**config.mk**
```make
export PLATFORM = ihp-sg13g2
export DESIGN_NAME = poly_sqnorm_bound
export DESIGN_NICKNAME = d
export VERILOG_FILES = /design/src/rtl/poly_sqnorm_pkg.sv /design/src/rtl/poly_sqnorm_bound_lane_tree.sv /design/src/rtl/poly_sqnorm_bound.sv
export SDC_FILE = /design/constraint.sdc
export NUM_CORES = 2
export LEC_CHECK = 0
export ABC_AREA = 1
export BUFFER_PORTS_ARGS = -buffer_cell sg13g2_buf_2
export CELL_PAD_IN_SITES_DETAIL_PLACEMENT = 0
export CELL_PAD_IN_SITES_GLOBAL_PLACEMENT = 2
export CORE_AREA = 18 18 473 589
export CTS_CLUSTER_DIAMETER = 50
export DETAILED_ROUTE_END_ITERATION = 6
export DIE_AREA = 0 0 491 607
export PLACE_DENSITY = 0.88
export SYNTH_ARGS = -nofsm -noshare
export SYNTH_HDL_FRONTEND = slang
export SYNTH_SLANG_ARGS = --single-unit
```
**constraint.sdc**
```tcl
create_clock -name clk -period 3.4 [get_ports clk]
set_input_delay 0 -clock clk [delete_from_list [all_inputs] [get_ports clk]]
set_output_delay 0 -clock clk [all_outputs]
set_load 0.05 [all_outputs]
```
**src/rtl/poly_sqnorm_pkg.sv**
```systemverilog
// Shared definitions for the polynomial squared-norm bound checker.
// Holds the job FSM state type, the Falcon signature bound constants and
// constant functions that size the beat counter and the adder datapath.
package poly_sqnorm_pkg;

  typedef enum logic [1:0] {
    IDLE  = 2'd0,
    ACCUM = 2'd1,
    DRAIN = 2'd2,
    DONE  = 2'd3
  } state_e;

  // Squared-norm acceptance bounds for Falcon-512 and Falcon-1024.
  localparam logic [31:0] FALCON512_BOUND  = 32'd34034726;
  localparam logic [31:0] FALCON1024_BOUND = 32'd70265242;

  // Ceiling log2 for elaboration-time sizing; returns 0 for v <= 1.
  function automatic int clog2_int(input int v);
    int r;
    r = 0;
    for (int i = 0; i < 31; i++) begin
      if ((32'sd1 <<< i) < v) begin
        r = i + 1;
      end
    end
    return r;
  endfunction

  // Number of accepted beats that make up one job.
  function automatic int beat_count(input int logn, input int npoly, input int lanes);
    return (npoly << logn) / lanes;
  endfunction

  // Width of one lane square: the largest square is 2^(2*COEF_W-2).
  function automatic int sq_width(input int coef_w);
    return 2 * coef_w - 1;
  endfunction

  // Width of the per-beat lane sum.
  function automatic int sum_width(input int coef_w, input int lanes);
    return sq_width(coef_w) + clog2_int(lanes);
  endfunction

  function automatic int max_int(input int a, input int b);
    return (a > b) ? a : b;
  endfunction

  // Falcon bound for a given log2 degree; zero for unsupported degrees.
  function automatic logic [31:0] falcon_bound(input int logn);
    logic [31:0] b;
    case (logn)
      9:       b = FALCON512_BOUND;
      10:      b = FALCON1024_BOUND;
      default: b = 32'd0;
    endcase
    return b;
  endfunction

endpackage

```
**src/rtl/poly_sqnorm_bound_lane_tree.sv**
```systemverilog
// sqnorm_lane_tree: pipeline stages 1 and 2 of the squared-norm datapath.
// Stage 1 registers the unsigned square of every lane, stage 2 registers the
// sum over all lanes.
// Ports:
//   clk, rst_n   clock, asynchronous active-low reset
//   flush        synchronous clear of both stage valids (job abort)
//   in_valid     beat accepted this cycle
//   f            LANES signed COEF_W-bit coefficients, lane 0 in the LSBs
//   out_valid    stage-2 result valid
//   out_sum      sum of the lane squares for one beat
module sqnorm_lane_tree
  import poly_sqnorm_pkg::*;
#(
  parameter int LANES  = 4,
  parameter int COEF_W = 16,
  localparam int SQ_W  = sq_width(COEF_W),
  localparam int SUM_W = sum_width(COEF_W, LANES)
) (
  input  logic                      clk,
  input  logic                      rst_n,
  input  logic                      flush,
  input  logic                      in_valid,
  input  logic [LANES*COEF_W-1:0]   f,
  output logic                      out_valid,
  output logic [SUM_W-1:0]          out_sum
);

  logic [SQ_W-1:0]  sq_s [LANES];
  logic [SQ_W-1:0]  sq_r [LANES];
  logic             v1_r;
  logic [SUM_W-1:0] sum_s;
  logic [SUM_W-1:0] sum_r;
  logic             v2_r;

  // Squaring the magnitude avoids a signed multiply. The magnitude of the
  // most negative code is 2^(COEF_W-1), which still fits unsigned in COEF_W
  // bits, so its square 2^(2*COEF_W-2) comes out exactly with no wrap.
  for (genvar i = 0; i < LANES; i++) begin : g_lane
    logic [COEF_W-1:0] coef_s;
    logic [COEF_W-1:0] mag_s;
    assign coef_s  = f[i*COEF_W +: COEF_W];
    assign mag_s   = coef_s[COEF_W-1] ? (~coef_s + {{(COEF_W-1){1'b0}}, 1'b1}) : coef_s;
    assign sq_s[i] = SQ_W'(mag_s) * SQ_W'(mag_s);
  end

  // Lane-sum tree over the registered squares.
  always_comb begin
    sum_s = '0;
    for (int i = 0; i < LANES; i++) begin
      sum_s = sum_s + SUM_W'(sq_r[i]);
    end
  end

  // Stage 1 and stage 2 registers; data only loads when its valid is set.
  always_ff @(posedge clk or negedge rst_n) begin
    if (!rst_n) begin
      sq_r  <= '{default: '0};
      v1_r  <= 1'b0;
      sum_r <= '0;
      v2_r  <= 1'b0;
    end else if (flush) begin
      v1_r  <= 1'b0;
      v2_r  <= 1'b0;
    end else begin
      v1_r <= in_valid;
      if (in_valid) begin
        sq_r <= sq_s;
      end
      v2_r <= v1_r;
      if (v1_r) begin
        sum_r <= sum_s;
      end
    end
  end

  assign out_valid = v2_r;
  assign out_sum   = sum_r;

endmodule

```
**src/rtl/poly_sqnorm_bound.sv**
```systemverilog
// poly_sqnorm_bound: streams NPOLY polynomials of 2^LOGN signed coefficients,
// LANES per beat, accumulates the sum of squares with saturation and checks
// it against a bound latched at job start.
// Ports:
//   clk, rst_n   clock, asynchronous active-low reset
//   ena          rising edge in IDLE starts a job; low during a job aborts it
//   bound        unsigned squared-norm bound, latched on the start cycle
//   f_valid, f   coefficient beat, lane 0 in the LSBs
//   busy         job in ACCUM or DRAIN
//   s_valid      one-cycle result strobe
//   s            saturated squared norm, held until the next completed job
//   s_ok         no overflow and s <= bound
//   s_ovf        accumulator saturated during the job
module poly_sqnorm_bound
  import poly_sqnorm_pkg::*;
#(
  parameter int LOGN   = 9,
  parameter int COEF_W = 16,
  parameter int LANES  = 4,
  parameter int NPOLY  = 2,
  parameter int ACC_W  = 32
) (
  input  logic                     clk,
  input  logic                     rst_n,
  input  logic                     ena,
  input  logic [ACC_W-1:0]         bound,
  input  logic                     f_valid,
  input  logic [LANES*COEF_W-1:0]  f,
  output logic                     busy,
  output logic                     s_valid,
  output logic [ACC_W-1:0]         s,
  output logic                     s_ok,
  output logic                     s_ovf
);

  localparam int BEATS = beat_count(LOGN, NPOLY, LANES);
  localparam int CNT_W = max_int(clog2_int(BEATS), 1);
  localparam int SUM_W = sum_width(COEF_W, LANES);
  localparam int EXT_W = max_int(ACC_W, SUM_W) + 1;
  localparam logic [CNT_W-1:0] LAST_BEAT = CNT_W'(BEATS - 1);

  state_e           state_r;
  state_e           state_s;
  logic             ena_r;
  logic [ACC_W-1:0] bound_r;
  logic [CNT_W-1:0] cnt_r;
  logic [1:0]       drain_r;
  logic [ACC_W-1:0] acc_r;
  logic             ovf_r;
  logic             busy_r;
  logic             s_valid_r;
  logic [ACC_W-1:0] s_r;
  logic             s_ok_r;
  logic             s_ovf_r;

  logic             start_s;
  logic             accept_s;
  logic             last_s;
  logic             abort_s;
  logic             finish_s;
  logic             tree_valid_s;
  logic [SUM_W-1:0] tree_sum_s;
  logic [EXT_W-1:0] ext_s;
  logic             carry_s;

  assign start_s  = (state_r == IDLE) && ena && !ena_r;
  assign accept_s = (state_r == ACCUM) && ena && f_valid;
  assign last_s   = accept_s && (cnt_r == LAST_BEAT);
  assign abort_s  = ((state_r == ACCUM) || (state_r == DRAIN)) && !ena;
  assign finish_s = (state_r == DRAIN) && (state_s == DONE);

  sqnorm_lane_tree #(
    .LANES  (LANES),
    .COEF_W (COEF_W)
  ) u_tree (
    .clk       (clk),
    .rst_n     (rst_n),
    .flush     (abort_s),
    .in_valid  (accept_s),
    .f         (f),
    .out_valid (tree_valid_s),
    .out_sum   (tree_sum_s)
  );

  // The add is done one bit wider than either operand so any carry out of
  // ACC_W bits is visible as a nonzero upper part.
  assign ext_s   = EXT_W'(acc_r) + EXT_W'(tree_sum_s);
  assign carry_s = (ext_s >> ACC_W) != '0;

  // Next-state logic. DRAIN waits out the two tree stages plus the
  // accumulator update before DONE.
  always_comb begin
    state_s = state_r;
    case (state_r)
      IDLE: begin
        if (start_s) state_s = ACCUM;
        else         state_s = IDLE;
      end
      ACCUM: begin
        if (!ena)        state_s = IDLE;
        else if (last_s) state_s = DRAIN;
        else             state_s = ACCUM;
      end
      DRAIN: begin
        if (!ena)                 state_s = IDLE;
        else if (drain_r == 2'd2) state_s = DONE;
        else                      state_s = DRAIN;
      end
      DONE:    state_s = IDLE;
      default: state_s = IDLE;
    endcase
  end

  // State, edge detect, bound latch, beat and drain counters, busy flag.
  always_ff @(posedge clk or negedge rst_n) begin
    if (!rst_n) begin
      state_r <= IDLE;
      ena_r   <= 1'b0;
      bound_r <= '0;
      cnt_r   <= '0;
      drain_r <= 2'd0;
      busy_r  <= 1'b0;
    end else begin
      state_r <= state_s;
      ena_r   <= ena;
      busy_r  <= (state_s == ACCUM) || (state_s == DRAIN);
      if (start_s) begin
        bound_r <= bound;
        cnt_r   <= '0;
      end else if (accept_s) begin
        cnt_r <= cnt_r + CNT_W'(1'b1);
      end
      if (last_s) begin
        drain_r <= 2'd0;
      end else if (state_r == DRAIN) begin
        drain_r <= drain_r + 2'd1;
      end
    end
  end

  // Stage-3 accumulator; once saturated it stays at all-ones for the job.
  always_ff @(posedge clk or negedge rst_n) begin
    if (!rst_n) begin
      acc_r <= '0;
      ovf_r <= 1'b0;
    end else if (start_s) begin
      acc_r <= '0;
      ovf_r <= 1'b0;
    end else if (tree_valid_s && !ovf_r) begin
      if (carry_s) begin
        acc_r <= '1;
        ovf_r <= 1'b1;
      end else begin
        acc_r <= ext_s[ACC_W-1:0];
      end
    end
  end

  // Result registers: loaded only on a completed job, so an aborted job
  // leaves the previous result visible.
  always_ff @(posedge clk or negedge rst_n) begin
    if (!rst_n) begin
      s_valid_r <= 1'b0;
      s_r       <= '0;
      s_ok_r    <= 1'b0;
      s_ovf_r   <= 1'b0;
    end else begin
      s_valid_r <= finish_s;
      if (finish_s) begin
        s_r     <= acc_r;
        s_ovf_r <= ovf_r;
        s_ok_r  <= !ovf_r && (acc_r <= bound_r);
      end
    end
  end

  assign busy    = busy_r;
  assign s_valid = s_valid_r;
  assign s       = s_r;
  assign s_ok    = s_ok_r;
  assign s_ovf   = s_ovf_r;

endmodule

```
==> results.yml <==
outcome:
  run_status: "complete, but fails checks"
  violations: "setup timing"
placement:
  place_worst_setup_slack_ns: -0.806
  gp_routability_congestion: 0.501
  place.port_buffers: 135
  half_perimeter_wire_length_after_detailed_placement_um: 192000
floorplan:
  chipWidth_um: 491
  floorplan.io_pins: 136
  design.core.area_um2: 258000
  floorplan.tapcells: 0
  die_height_um: 607
  die_area_um2: 298000
  std_cell_rows: 150
  initial_utilization: 0.349
routing:
  metal3RoutedLength_um: 87900
  drt-total-wl_um: 231000
  total_routed_wire_length_on_the_metal2_layer_um: 129000
  routed_via_density: 5.20
  metal4_wirelength_um: 14000
  antenna_violating_nets_post_route: 0
  drc_markers: 0
  routedWlPerCell_um: 19.2
  drt-initial-drc-count: 3351
  first_pass_iters: 5
  vias: 62534
worst_setup_path:
  reg2reg_setup_slack_ns: -0.29
  crit_path_start_kind: "input pin"
  worstPathRequired_ns: 3.54
  rr_worst_depth: 43
  worst-setup-path-type: "input pin to register"
  critical_path.reg2reg.startpoint: "u_tree.sq_r[96]$_DFFE_PN0P_"
  cp_top_family: "simple AND/OR/NAND/NOR gates"
  cp_slowest_cell: "sg13g2_xnor2_1"
  worst_ep_arrival_time_ns: 3.94
  critical-path-max-stage-delay_ns: 0.23
  r2r-end: "u_tree.out_sum[32]$_DFFE_PN0P_"
  timing.critical_path.buf_inv: 11
  critical_path_peak_fanout: 4
  critPathMostFrequentCell: "sg13g2_nand2_2"
  timing.critical_path.to_type: "register"
global_routing:
  global_route_wire_length_before_repair_um: 355000
  track_usage: 0.0943
  total_congestion_overflow_after_global_routing: 0
  grt_pass1_vias: 58175
  maximum_number_of_pins_on_one_net_before_global_route_repair: 9
  antenna_found_initial: 0
hold_path:
  min_delay_path_depth: 3
  hold_end: "u_tree.sq_r[123]$_DFFE_PN0P_"
  min_path_type: "input pin to register"
  hold_path.startpoint: "f[14]"
synthesis:
  dominantRegCellSynth: "sg13g2_dfrbpq_1"
  yosysWarnings: 1
  synth_cell_type_count: 38
  synthesis.nets: 8777
  synthesis.instances: 8677
  synth_seq_area_share: 0.147
  mappedNetlistArea_um2: 89800
  syn_avg_cell_area_um2: 10.4
  yosys_register_bits: 269
clock_tree:
  cts_root_buffer: "sg13g2_buf_16"
  clkSinkCount: 269
  numCtsBuffers: 56
  cts-root-to-sink-buffers: 3
  insertion_delay_ns: 0.28
  cts.clk_slew.worst_paths_ns: 0.02
  htreeDepth: 3
  cts_tree: "done"
run:
  cap_viol_max_count: 0
timing:
  final_min_period_over_clock_period: 1.12
  fmax_mhz: 263
  maxSlewViolCount: 0
  finalCriticalPeriod_ns: 3.80
  max-slew-margin-rel: 0.687
  number_of_max_fanout_violations_in_the_final_report: 0
  fin_worst_skew_ns: 0.00838
  grt_setup_unrepaired: "true"
  worst_slew_pin_slew_ns: 0.785
  setup_slack_ns: -0.400
  finalSetupViolCount: 96
  report.final.hold_viol_count: 0
final_layout:
  num_antenna_cells: 0
  n_fill_cell: 16701
  drive_gt1_frac: 0.187
  fin_nets: 12109
  synthToLayoutAreaGrowth_pct: 34.7
==> cells in the final DEF, fill, tap and decap left out, drive strengths merged <==
cell type / instances
a21o: 53
a21oi: 657
a221oi: 2
a22oi: 58
and2: 89
and3: 1
and4: 1
buf: 3798
dfrbpq: 269
dlygate4sd3: 33
inv: 1128
mux2: 9
nand2: 2252
nand2b: 301
nand3: 737
nand3b: 54
nand4: 26
nor2: 998
nor2b: 157
nor3: 49
nor4: 12
o21ai: 294
or2: 20
xnor2: 732
xor2: 306
==> synthesized netlist by cell type (42+ instances only) <==
cell,n,area [µm²]
sg13g2_nand3b_1,54,686
sg13g2_xnor2_1,732,10600
sg13g2_nor2b_1,148,1340
sg13g2_a22oi_1,58,629
sg13g2_buf_4,87,1260
sg13g2_nand2_2,361,3930
sg13g2_inv_1,1044,5680
sg13g2_o21ai_1,294,2670
sg13g2_buf_1,182,1320
sg13g2_nand2b_1,270,2450
sg13g2_nor3_1,42,381
sg13g2_buf_2,153,1390
sg13g2_xor2_1,306,4440
sg13g2_nand3_1,737,6690
sg13g2_a21oi_1,572,5190
sg13g2_nor2_2,112,1220
sg13g2_nand2_1,1891,13700
sg13g2_inv_2,55,399
sg13g2_dfrbpq_1,269,13200
sg13g2_nor2_1,886,6430
sg13g2_a21oi_2,85,1230
sg13g2_a21o_1,53,673
sg13g2_buf_8,52,1230
sg13g2_and2_1,88,798
==> worst min-delay path, delay by kind of cell <==
kind	cells	cell delay [ns]
AND/OR/NAND/NOR	1	0.10
buffers and inverters	1	0.07
AO/OA/AOI/OAI	1	0.09
==> how the worst max path moves through the flow <==
stage,startpoint,endpoint,slack (ns),depth (start not counted)
2_1_floorplan,f[17],u_tree.sq_r[91]$_DFFE_PN0P_,-0.15,40
3_3_place_gp,f[32],u_tree.sq_r[51]$_DFFE_PN0P_,-0.66,38
3_5_place_dp,f[32],u_tree.sq_r[52]$_DFFE_PN0P_,-0.81,43
4_1_cts,f[33],u_tree.sq_r[51]$_DFFE_PN0P_,-0.18,41
5_1_grt,f[16],u_tree.sq_r[89]$_DFFE_PN0P_,-0.67,37
6_report,f[33],u_tree.sq_r[51]$_DFFE_PN0P_,-0.40,42
==> what timing repair did <==
action,in CTS,in global routing
endpoints found under the setup margin,106,125
setup buffers,449,376
hold endpoints to repair,33,0
pin swaps,566,816
hold buffers,33,0
resized for setup,456,645
==> logic make-up (layout without fill, tap and decap cells) <==
| kind of cell | count (synthesis) | in the layout | share of synthesized area |
|---|---|---|---|
| simple gates | 4697 | 4697 | 0.434 |
| buf+inv | 1600 | 4959 | 0.134 |
| compound gates | 1064 | 1064 | 0.116 |
| xor+xnor | 1038 | 1038 | 0.168 |
| flops | 269 | 269 | 0.147 |
| mux | 9 | 9 | 0.00182 |
==> per-layer routing <==
metal   vias up  share of wire  track usage
Metal1    33720              -            -
Metal4       18          0.061      0.00513
Metal3     1817           0.38        0.136
Metal2    26979           0.56        0.247
Metal5        -        0.00058            0
==> area by class of cell <==
cell class              instances  area [µm²]  area share
repair buffers               3761       30200       0.250
multi-input cells            6808       68000       0.562
inverters                    1113        6440      0.0532
flip-flops and latches        269       13200       0.109
clock buffers                  70        3020      0.0250
clock inverters                15         114    0.000945
==> through the flow <==
| stage | hold slack, ns | util | std cells | cell area, µm² | TNS, ns |
|---|---|---|---|---|---|
| 2_1_floorplan | 0.0322 | - | 8677 | 90200 | -1.55 |
| 3_3_place_gp | 0.111 | 0.415 | 11138 | 107000 | -28.75 |
| 3_5_place_dp | 0.112 | 0.415 | 11138 | 107000 | -42.40 |
| 4_1_cts | 0.00232 | 0.449 | 11694 | 116000 | -5.44 |
| 5_1_grt | 0.0128 | 0.469 | 12036 | 121000 | -55.23 |
| 6_report | 0.0241 | 0.469 | 12036 | 121000 | -14.65 |
==> state kept, by name (all words and copies together), names as in the netlist <==
signal	cells
ovf_r	1
busy	1
s_ovf	1
u_tree.v1_r	1
u_tree.sq_r	120
u_tree.out_sum	33
drain_r	2
bound_r	32
cnt_r	8
acc_r	32
u_tree.out_valid	1
state_r	2
s_ok	1
s	32
s_valid	1
ena_r	1
Power is not shown: default switching activity piles up to over one toggle a cycle in this logic, so the estimate is an artifact.
